<file path="config.mk">
export PLATFORM = ihp-sg13g2
export DESIGN_NAME = uart_rx_cfg
export DESIGN_NICKNAME = d
export VERILOG_FILES = /design/src/rtl/uart_rx_cfg.sv
export SDC_FILE = /design/constraint.sdc
export NUM_CORES = 1
export LEC_CHECK = 0
export BUFFER_PORTS_ARGS = -buffer_cell sg13g2_buf_2
export CORE_MARGIN = 20
export CORE_UTILIZATION = 55
export DETAILED_ROUTE_END_ITERATION = 8
export HOLD_SLACK_MARGIN = 0.08
export PLACE_DENSITY = 0.87
export REMOVE_ABC_BUFFERS = 1
export SLEW_MARGIN = 25
export SYNTH_ARGS = -nofsm -noshare
export SYNTH_HDL_FRONTEND = slang
export SYNTH_SLANG_ARGS = --single-unit
</file>
<file path="constraint.sdc">
create_clock -name clk -period 1.7 [get_ports clk]
set_input_delay 0.34 -clock clk [delete_from_list [all_inputs] [get_ports clk]]
set_output_delay 0.34 -clock clk [all_outputs]
set_load 0.02 [all_outputs]
</file>
<file path="src/rtl/uart_rx_cfg.sv">
`default_nettype none
// ============================================================================
// uart_rx_cfg : configurable UART receiver (width/parity/stop) with valid/ready
//               output; UART_RX_BREAK_DET_EN enables line-break detection.
// Revision    : 1.0
// ============================================================================
module uart_rx_cfg #(
  parameter int CLK_FREQ    = 50_000_000,
  parameter int BAUD_RATE   = 115_200,
  parameter int DATA_WIDTH  = 8,
  parameter int PARITY_MODE = 1,
  parameter int STOP_BITS   = 1
) (
  input  logic                  clk,
  input  logic                  reset,
  input  logic                  rxd,
  output logic [DATA_WIDTH-1:0] rx_data,
  output logic                  rx_valid,
  input  logic                  rx_ready,
  output logic                  parity_err,
  output logic                  frame_err,
  output logic                  overrun_err,
  output logic                  busy,
  output logic                  break_det
);

  localparam int CPB = CLK_FREQ / BAUD_RATE;
  localparam int CW  = (CPB > 2) ? $clog2(CPB) : 2;
  localparam logic [CW-1:0] C_HALF      = CW'(CPB / 2 - 1);
  localparam logic [CW-1:0] C_LAST      = CW'(CPB - 1);
  localparam logic [CW-1:0] C_ONE       = CW'(1);
  localparam logic [3:0]    C_DW_LAST   = 4'(DATA_WIDTH - 1);
  localparam logic          C_STOP_LAST = (STOP_BITS == 2);

  if (CPB < 4) begin : g_cpb_check
    $error("uart_rx_cfg: CLK_FREQ/BAUD_RATE must be at least 4");
  end
  if (DATA_WIDTH < 5 || DATA_WIDTH > 9) begin : g_width_check
    $error("uart_rx_cfg: DATA_WIDTH must be 5..9");
  end
  if (PARITY_MODE < 0 || PARITY_MODE > 2 || (STOP_BITS != 1 && STOP_BITS != 2)) begin : g_cfg_check
    $error("uart_rx_cfg: illegal PARITY_MODE or STOP_BITS");
  end

  typedef enum logic [2:0] {
    S_IDLE   = 3'd0,
    S_START  = 3'd1,
    S_DATA   = 3'd2,
    S_PARITY = 3'd3,
    S_STOP   = 3'd4
`ifdef UART_RX_BREAK_DET_EN
    , S_BREAK = 3'd5
`endif
  } state_t;

  logic                  sync_q, rxs_q;
  state_t                state_q, state_d;
  logic [CW-1:0]         cnt_q, cnt_d;
  logic [3:0]            bit_cnt_q, bit_cnt_d;
  logic                  stop_cnt_q, stop_cnt_d;
  logic [DATA_WIDTH-1:0] shreg_q, shreg_d;
  logic                  perr_q, perr_d, ferr_q, ferr_d;
  logic                  done_q, done_d;
  logic [DATA_WIDTH-1:0] rx_data_q, rx_data_d;
  logic                  rx_valid_q, rx_valid_d;
  logic                  parity_err_q, parity_err_d;
  logic                  frame_err_q, frame_err_d;
  logic                  overrun_q, overrun_d;
  logic                  busy_q, busy_d;
`ifdef UART_RX_BREAK_DET_EN
  logic                  zero_q, zero_d;
  logic                  break_q, break_d;
`endif

  always_comb begin
    state_d      = state_q;
    cnt_d        = cnt_q;
    bit_cnt_d    = bit_cnt_q;
    stop_cnt_d   = stop_cnt_q;
    shreg_d      = shreg_q;
    perr_d       = perr_q;
    ferr_d       = ferr_q;
    done_d       = 1'b0;
    rx_data_d    = rx_data_q;
    rx_valid_d   = rx_valid_q;
    parity_err_d = parity_err_q;
    frame_err_d  = frame_err_q;
    overrun_d    = 1'b0;
`ifdef UART_RX_BREAK_DET_EN
    zero_d       = zero_q;
    break_d      = 1'b0;
`endif

    case (state_q)
      S_IDLE: begin
        if (!rxs_q) begin
          state_d = S_START;
          cnt_d   = '0;
        end
      end
      S_START: begin
        if (cnt_q == C_HALF) begin
          cnt_d = '0;
          if (!rxs_q) begin
            state_d    = S_DATA;
            bit_cnt_d  = '0;
            stop_cnt_d = 1'b0;
            perr_d     = 1'b0;
            ferr_d     = 1'b0;
`ifdef UART_RX_BREAK_DET_EN
            zero_d     = 1'b1;
`endif
          end else begin
            state_d = S_IDLE;
          end
        end else begin
          cnt_d = cnt_q + C_ONE;
        end
      end
      S_DATA: begin
        if (cnt_q == C_LAST) begin
          cnt_d     = '0;
          shreg_d   = {rxs_q, shreg_q[DATA_WIDTH-1:1]};
          bit_cnt_d = bit_cnt_q + 4'd1;
`ifdef UART_RX_BREAK_DET_EN
          zero_d    = zero_q & ~rxs_q;
`endif
          if (bit_cnt_q == C_DW_LAST) begin
            state_d = (PARITY_MODE != 0) ? S_PARITY : S_STOP;
          end
        end else begin
          cnt_d = cnt_q + C_ONE;
        end
      end
      S_PARITY: begin
        if (cnt_q == C_LAST) begin
          cnt_d   = '0;
          state_d = S_STOP;
          perr_d  = (PARITY_MODE == 2) ? (rxs_q != ~^shreg_q) : (rxs_q != ^shreg_q);
`ifdef UART_RX_BREAK_DET_EN
          zero_d  = zero_q & ~rxs_q;
`endif
        end else begin
          cnt_d = cnt_q + C_ONE;
        end
      end
      S_STOP: begin
        if (cnt_q == C_LAST) begin
          cnt_d = '0;
`ifdef UART_RX_BREAK_DET_EN
          // All-zero frame including the first stop bit: a line break, not data
          if (!stop_cnt_q && zero_q && !rxs_q) begin
            state_d = S_BREAK;
            break_d = 1'b1;
          end else
`endif
          begin
            if (!rxs_q) ferr_d = 1'b1;
            if (stop_cnt_q == C_STOP_LAST) begin
              state_d = S_IDLE;
              done_d  = 1'b1;
            end else begin
              stop_cnt_d = 1'b1;
            end
          end
        end else begin
          cnt_d = cnt_q + C_ONE;
        end
      end
`ifdef UART_RX_BREAK_DET_EN
      S_BREAK: begin
        if (rxs_q) state_d = S_IDLE;
      end
`endif
      default: state_d = S_IDLE;
    endcase

    // Completion runs one cycle after the last stop sample, against the live handshake
    if (done_q) begin
      if (!rx_valid_q || rx_ready) begin
        rx_data_d    = shreg_q;
        parity_err_d = perr_q;
        frame_err_d  = ferr_q;
        rx_valid_d   = 1'b1;
      end else begin
        overrun_d = 1'b1;
      end
    end else if (rx_valid_q && rx_ready) begin
      rx_valid_d = 1'b0;
    end

    busy_d = (state_d == S_START) || (state_d == S_DATA) ||
             (state_d == S_PARITY) || (state_d == S_STOP);
  end

  always_ff @(posedge clk) begin
    if (reset) begin
      sync_q       <= 1'b1;
      rxs_q        <= 1'b1;
      state_q      <= S_IDLE;
      cnt_q        <= '0;
      bit_cnt_q    <= '0;
      stop_cnt_q   <= 1'b0;
      shreg_q      <= '0;
      perr_q       <= 1'b0;
      ferr_q       <= 1'b0;
      done_q       <= 1'b0;
      rx_data_q    <= '0;
      rx_valid_q   <= 1'b0;
      parity_err_q <= 1'b0;
      frame_err_q  <= 1'b0;
      overrun_q    <= 1'b0;
      busy_q       <= 1'b0;
`ifdef UART_RX_BREAK_DET_EN
      zero_q       <= 1'b0;
      break_q      <= 1'b0;
`endif
    end else begin
      sync_q       <= rxd;
      rxs_q        <= sync_q;
      state_q      <= state_d;
      cnt_q        <= cnt_d;
      bit_cnt_q    <= bit_cnt_d;
      stop_cnt_q   <= stop_cnt_d;
      shreg_q      <= shreg_d;
      perr_q       <= perr_d;
      ferr_q       <= ferr_d;
      done_q       <= done_d;
      rx_data_q    <= rx_data_d;
      rx_valid_q   <= rx_valid_d;
      parity_err_q <= parity_err_d;
      frame_err_q  <= frame_err_d;
      overrun_q    <= overrun_d;
      busy_q       <= busy_d;
`ifdef UART_RX_BREAK_DET_EN
      zero_q       <= zero_d;
      break_q      <= break_d;
`endif
    end
  end

  assign rx_data     = rx_data_q;
  assign rx_valid    = rx_valid_q;
  assign parity_err  = parity_err_q;
  assign frame_err   = frame_err_q;
  assign overrun_err = overrun_q;
  assign busy        = busy_q;
`ifdef UART_RX_BREAK_DET_EN
  assign break_det   = break_q;
`else
  assign break_det   = 1'b0;
`endif

endmodule
`default_nettype wire

</file>
* Yosys cells after proc, flatten, opt, wreduce, memory -nomap -nowiden
Index checks and enable logic that the tools add are counted.
Widths: inputs -> output; s select.
** Storage, ports and cells
- Flip-flop bits (word level) :: 43
- Output and inout port bits :: 14
- Logic and storage cells :: 97
** Cells by class
- Add/subtract/negate cells :: 2
- Eq/ne operators :: 20
- Multiplexer cells :: 32
- Bitwise operators :: 3
- Reduce and logical (&&, ||, !) cells :: 24
** Operator list (number)
- $mux 9 :: 3
- $pmux 9 s3 :: 1
- $mux 3 :: 7
- $pmux 3 s5 :: 1
- $ne 2x2->1 const B :: 7
- $eq 3x2->1 const B :: 4
- $mux 1 :: 12
- $mux 4 :: 3
- $reduce_and 4->1 :: 3
- $add 9x1->9 const B :: 1
- $eq 9x8->1 const B :: 1
- $eq 9x9->1 const B :: 1
- $pmux 4 s2 :: 1
- $reduce_and 2->1 :: 4
- $reduce_bool 2->1 :: 4
- $reduce_xor 8->1 :: 1
- $eq 3x1->1 const B :: 2
- $eq 3x3->1 const B :: 2
- $pmux 1 s2 :: 3
- $reduce_or 3->1 :: 2
- $reduce_and 5->1 :: 1
- $add 4x1->4 const B :: 1
- $eq 4x3->1 const B :: 1
- $logic_or 1x1->1 :: 4
- other kinds (9) :: 11

* Logic depth before layout (Yosys ltp)
Gate-level depths: netlist of the first run.
- Word-level depth :: 8
- Gate-level depth with buffers :: 6
- Mapped depth without buffers :: 5

* Least setup slack after synthesis of the first run
No wires, ideal clock.
- Path kind :: register -> register
- Start point :: reg state_q[2]
- End point :: reg cnt_q[3]
- Library setup time :: 0.126 ns
- Arrival :: 0.941 ns
- Required time :: 1.574 ns
- Path slack :: 0.633 ns
- Stages on the path, launching flop included :: 7
- Period minus slack after synthesis :: 1.067 ns
- Cells stage by stage :: dfrbpq_1 or3_2 o21ai_1 buf_8 nor3_2 xnor2_1 nor3_2
** Between the ends
- Word-level cells in the longest chain between the ends :: 4
** Ends and longest elaborated chain
- from (decl) :: RTL line 57 : state_t state_q, state_d;
- from (signal assigned) :: RTL line 221 : state_q <= state_d;
- $eq 3x3->1 / $eq 3x2->1 (equally long branches) :: RTL line 94 : case (state_q)
- $reduce_or 3->1 (no source line)
- $reduce_bool 3->1 (no source line)
- $reduce_and 2->1 (no source line)
- to (signal assigned) :: RTL line 222 : cnt_q <= cnt_d;
- to (decl) :: RTL line 58 : logic [CW-1:0] cnt_q, cnt_d;
Parallel ways exist; a longest one is shown, timed or not.
A chain may end at the register's enable or synchronous reset.

* Worst setup path after layout of the first run
- Start point :: reg state_q[1]
- End point :: reg cnt_q[8]
Same word-level chain as after synthesis.

==> metrics.yaml, run 1 <==
dieArea_mm2: 0.0158
power_switching_share_pct: 14.7
root_buffer: "buf_4"
fmax_mhz: 753
grt_pass1_vias: 1912
overflow: 0
wl_metal2_mm: 3.22
slew_headroom_pct: 87.9
ctsLongestPathBuffers: 2
cts_setup_buffers: 0
final_cell_area_mm2: 0.00465
pwr_density_cell_mw_per_mm2: 392
finalMaxSlewViolations: 0
worst_pin_slew_ns: 0.304
synth-xor-area-share_pct: 5.74
clk_latency_ns: 0.23
critical_path_required_ns: 1.79
taps: 0
portBuffers: 16
antenna_found_initial: 0
hold_violations: 0
switchingPower_uw: 268
cp.arrival_ns: 1.42
cts_buffers: 9
synthSimpleGateAreaFrac_pct: 27.8
synth_compound_area_share_pct: 9.28
fin_nets: 329
areaGrowthSynthToFinish_pct: 14.9
clk_pin_slew_ns: 0.05
via_per_inst: 5.73
yosysSeqAreaShare_pct: 50.9
ys.flop_type: "dfrbpq_1"
rows: 21
clock-sinks: 42
cp-end-kind: "flop"
power.leakage_uw: 0.149
gp_congestion: 0.479
crit_type: "flop to flop"
ctsResizeCount: 0
startpoint_type: "flop"
antenna_cells: 0
final_cells: 329
dieHeight_um: 126
wl_metal4_um: 334
p_int_uw: 1550
initial_core_util_pct: 59.6
fin_tns_setup_ns: 0
place_area_mm2: 0.00448
drive_gt1_share_pct: 10.6
top_layer: "Metal5"
grt_pass1_wl_mm: 11.0
syn_area_mm2: 0.00404
firstDrtPassIters: 4
io_pins: 18
synth.distinct_cells: 33
p_clk_share_pct: 23.8
cts_tree: "done"
hold_buffers: 0
via_count: 1885
synth_comb_area_leader: "simple AND/OR/NAND/NOR gates"
period_needed_ns: 1.33
netlist_instances: 254
synth-seq-cells: 42
drv_cap: 0
ir_worst_vdd_mv: 2.65
synthMuxAreaShare_pct: 1.35
crit_fanout: 8
nFillCells: 342
hold_class: "input port to flop"
cts_htree_levels: 3
placed_cells: 314
yosysWarnings: 1
power_frac_seq_pct: 73.5
die_x_um: 126
final_core_util_pct: 68.5
setup_viol: 0
wl_per_cell_um: 19.8
comb_power_share_pct: 2.7
ant_nets: 0
drv_fanout: 0
status: "completed"
grt_max_degree: 9
drc: 0
coreArea_mm2: 0.00678
drt_iter0_drc: 160
wirelength_mm: 6.51
grt_usage_pct: 6.13
rsz0062_at_grt: "false"
dp_hpwl_mm: 5.07
finClkSkew_ns: 0.00839
period_share_pct: 78.2
syn_area_per_cell_um2: 15.9
wl_metal3_mm: 2.95
flip-flops by register name, summed over array words and instances, names as in the netlist:
register,flops
bit_cnt_q,4
cnt_q,9
frame_err,1
sync_q,1
rx_data,8
state_q,3
shreg_q,8
rx_valid,1
rxs_q,1
parity_err,1
overrun_err,1
done_q,1
perr_q,1
busy,1
ferr_q,1
logic make-up after synthesis:
kind of cell / count (synthesis)
simple gates: 126
flops: 42
xor+xnor: 16
compound gates: 40
buf+inv: 25
mux: 3
other cells: 2
path summary, 6_finish.rpt:
check,start,end,slack [ns],depth (start not counted)
max,state_q[1],cnt_q[8],0.37,6
min,reset,bit_cnt_q[0],0.27,2
min reg2reg,sync_q,rxs_q,0.29,1
max reg2reg,state_q[1],cnt_q[8],0.37,6
Yosys cell counts (all sizes together), types with 5 or more instances:
library cell	count	area (um^2)
o21ai	7	63.5
xnor2	15	218
buf	11	107
dfrbpq	42	2060
or2	5	47.2
a21oi	29	263
nor4	10	109
nand3	8	72.6
nand4	5	54.4
nor2	14	105
nand2	48	348
inv	14	78.0
nand2b	9	81.6
nor3	18	200
power by group through the flow:
stage	sequential (uW)	combinational, uW	clock, uW
2_1_floorplan	1350	27.2	0
3_3_place_gp	1350	47.4	0
3_5_place_dp	1350	47.7	0
4_1_cts	1340	47.9	444
5_1_grt	1340	57.4	480
6_report	1340	49.7	433
final cells by class:
cell class                      instances  area, um^2  area share (%)
Clock buffer                            9         131            2.81
Timing Repair Buffer                   30         249            5.35
Clock inverter                          6        32.7           0.703
Inverter                               14        78.0            1.68
Sequential cell                        42        2060            44.3
Multi-Input combinational cell        185        1790            38.5
Tie cell                               43         312            6.72
stage by stage:
stage	total power [uW]	worst slack (ns)	hold slack, ns
floorplan	1380	0.444	0.264
global placement	1400	0.427	0.268
detailed placement	1400	0.415	0.272
CTS	1830	0.390	0.263
global route	1870	0.224	0.253
finish	1820	0.371	0.271
per-layer routing:
metal	up-vias	GRT usage [%]
Metal3	69	9.80
Metal5	-	0
Metal4	2	0.119
Metal2	811	15.3
Metal1	1003	-
worst max-delay path, stage by stage, from the launching register on:
cell      delay (ns)
dfrbpq_1        0.25
or3_2           0.21
o21ai_1         0.27
buf_2           0.21
nor4_1          0.07
xnor2_1         0.10
nor3_1          0.08
placed cells by master, fill, tap and decap left out, types with 2 or more instances in the layout:
| cell | n |
|---|---|
| a21oi_1 | 29 |
| nand2b_1 | 9 |
| nor2_1 | 13 |
| tiehi | 42 |
| a22oi_1 | 2 |
| buf_2 | 17 |
| and2_1 | 2 |
| mux2_1 | 3 |
| o21ai_1 | 7 |
| dfrbpq_1 | 42 |
| nor3_1 | 13 |
| nor3_2 | 5 |
| nand2_1 | 48 |
| and3_1 | 4 |
| nor4_1 | 10 |
| nand3_1 | 8 |
| or2_1 | 4 |
| buf_1 | 13 |
| nand4_1 | 5 |
| buf_4 | 9 |
| inv_1 | 19 |
| xnor2_1 | 15 |
No activity file was read; power rests on OpenSTA's default activity.
==> run 2, diff against run 1 <==
==> constraint.sdc (replaced) <==
create_clock -name clk -period 1.4 [get_ports clk]
set_input_delay 0.28 -clock clk [delete_from_list [all_inputs] [get_ports clk]]
set_output_delay 0.28 -clock clk [all_outputs]
set_load 0.02 [all_outputs]
==> run 2 against run 1 <==
  * Critical path depth up 1
  * Non-clock buffer count is 1 higher
  * Fmax increased by 4.0%
  * Combinational power up 24%
  * Flip-flop and latch count is the same
  * Sequential share of layout area decreased by 0.19 points
  * Largest cell class unchanged
==> metrics.yaml, run 2 (synthesized netlist as in run 1, its figures left out) <==
dieArea_mm2: 0.0158  # unchanged
largest_reg_flops: 9  # unchanged
critical_path_required_ns: 1.51  # -0.28 ns
overflow: 0  # unchanged
crit_buf_inv: 2  # +1
root_buffer: "buf_4"
dp_hpwl_mm: 5.11  # +0.82%
regMostFlops: "cnt_q"
final_cell_area_mm2: 0.00467  # +0.43%
gp_congestion: 0.488  # +2.0%
grt_usage_pct: 6.26  # +0.14 points
final_cells: 330  # +0.30%
fin_tns_setup_ns: 0  # unchanged
drv_fanout: 0  # unchanged
min_path_cells: 2  # unchanged
cp_cell_sequence: "nand2b_1, nor3_2, buf_1, buf_1, nand4_1, mux2_1, nand2_1"
portBuffers: 16  # unchanged
grt_pass1_wl_mm: 10.9  # -0.13%
worstRegToRegCells: 7  # +1
regArea_mm2: 0.00206  # unchanged
die_x_um: 126  # unchanged
crit_type: "flop to flop"
via_per_inst: 5.74  # +0.17%
cpMostUsedCell: "buf_1"
cts_tree: "done"
hold_violations: 0  # unchanged
cp.arrival_ns: 1.39  # -0.03 ns
max_stage_delay_ns: 0.24  # -0.03 ns
startpoint_type: "flop"
period_share_pct: 91.3  # +13 points
worst_pin_slew_ns: 0.299  # -0.00411 ns
ant_nets: 0  # unchanged
cts_buffers: 9  # unchanged
clk_latency_ns: 0.23  # about the same
fmax_mhz: 782  # +4.0%
areaGrowthSynthToFinish_pct: 15.4
coreArea_mm2: 0.00678  # unchanged
status: "completed"
crit_fanout: 8  # unchanged
firstDrtPassIters: 4  # unchanged
power.leakage_uw: 0.151  # +1.2%
grt_pass1_vias: 1823  # -4.7%
rsz0062_at_grt: "false"
taps: 0  # unchanged
wl_metal4_um: 388  # +16%
ctsLongestPathBuffers: 2  # unchanged
drc: 0  # unchanged
layout_commonest_cell: "nand2_1"
via_count: 1894  # +0.48%
hold_class: "input port to flop"
cts_setup_buffers: 0  # unchanged
cts_htree_levels: 3  # unchanged
io_pins: 18  # unchanged
pwr_density_cell_mw_per_mm2: 474  # +21%
wl_per_cell_um: 20.7  # +4.4%
clk_pin_slew_ns: 0.05  # about the same
wl_metal3_mm: 3.03  # +3.0%
drt_iter0_drc: 178  # +11%
placed_cells: 315  # +0.32%
initial_core_util_pct: 59.6  # unchanged
r2r-end: "perr_q"
wl_metal2_mm: 3.36  # +4.4%
path_depth: 7  # +1
slew_headroom_pct: 88.1  # +0.16 points
finClkSkew_ns: 0.00740  # -0.000995 ns
crit_family: "simple AND/OR/NAND/NOR gates"
reg2reg_from: "cnt_q[3]"
grt_max_degree: 9  # unchanged
place_area_mm2: 0.00449  # +0.12%
fin_nets: 330  # +0.30%
antenna_cells: 0  # unchanged
crit_end: "perr_q"
ir_worst_vdd_mv: 4.49  # +70%
ff2ff_setup_slack_ns: 0.12  # -0.25 ns
crit_start: "cnt_q[3]"
antenna_found_initial: 0  # unchanged
top_layer: "Metal5"
whs_ns: 0.216  # -0.0552 ns
dieHeight_um: 126  # unchanged
setup_viol: 0  # unchanged
mostFrequentLayoutCells: "48 x nand2_1, 42 x dfrbpq_1, 42 x tiehi"
rows: 21  # unchanged
crit_slowest_cell: "dfrbpq_1"
nFillCells: 323  # -5.6%
period_needed_ns: 1.28  # -0.0505 ns
drive_gt1_share_pct: 10.9  # +0.27 points
cp-end-kind: "flop"
finalMaxSlewViolations: 0  # unchanged
multiInputGateArea_mm2: 0.00180  # +0.81%
drv_cap: 0  # unchanged
wirelength_mm: 6.82  # +4.7%
clock-sinks: 42  # unchanged
[run 2: power by group]
group,internal (uW),switching (uW)
clock,249,279
sequential,1620,4.43
combinational,15.0,46.8
[run 2: worst min path at each step]
stage / startpoint / to / slack (ns)
finish: rxd / sync_q / 0.22
detailed placement: sync_q / rxs_q / 0.28
floorplan: bit_cnt_q[3] / bit_cnt_q[3] / 0.26
global placement: sync_q / rxs_q / 0.27
CTS: rxd / sync_q / 0.21
global route: rxd / sync_q / 0.20
[run 2: repair_timing]
item | 4_1_cts | 5_1_grt
setup endpoints to repair | 0 | 8
hold buffers | 0 | 0
gates resized for setup | 0 | 2
[run 2: area by class of cell]
| cell class | instances | share of cell area, % |
|---|---|---|
| Clock buffer | 9 | 2.80 |
| Clock inverter | 6 | 0.700 |
| Inverter | 14 | 1.67 |
| Multi-Input combinational cell | 185 | 38.6 |
| Sequential cell | 42 | 44.1 |
| Tie cell | 43 | 6.69 |
| Timing Repair Buffer | 31 | 5.44 |
[run 2: per-layer routing]
metal   up-vias  global-route usage [%]
Metal4        4                   0.239
Metal2      811                    15.3
Metal1     1005                       -
Metal5        -                       0
Metal3       74                    10.1
[run 2: per-stage QoR]
step                      setup slack, ns  utilization (%)  total power (uW)
after floorplan                     0.144                -              1680
after global placement              0.126             66.2              1700
after detailed placement            0.141             66.2              1700
after CTS                           0.111             68.6              2230
after global routing               0.0208             68.8              2280
final                               0.122             68.8              2210
[run 2: worst register-to-register path: cells and delay by family, from the launching register on]
kind,cells,stage delay (ns)
flops,1,0.24
simple gates,4,0.46
mux,1,0.14
buf+inv,2,0.32
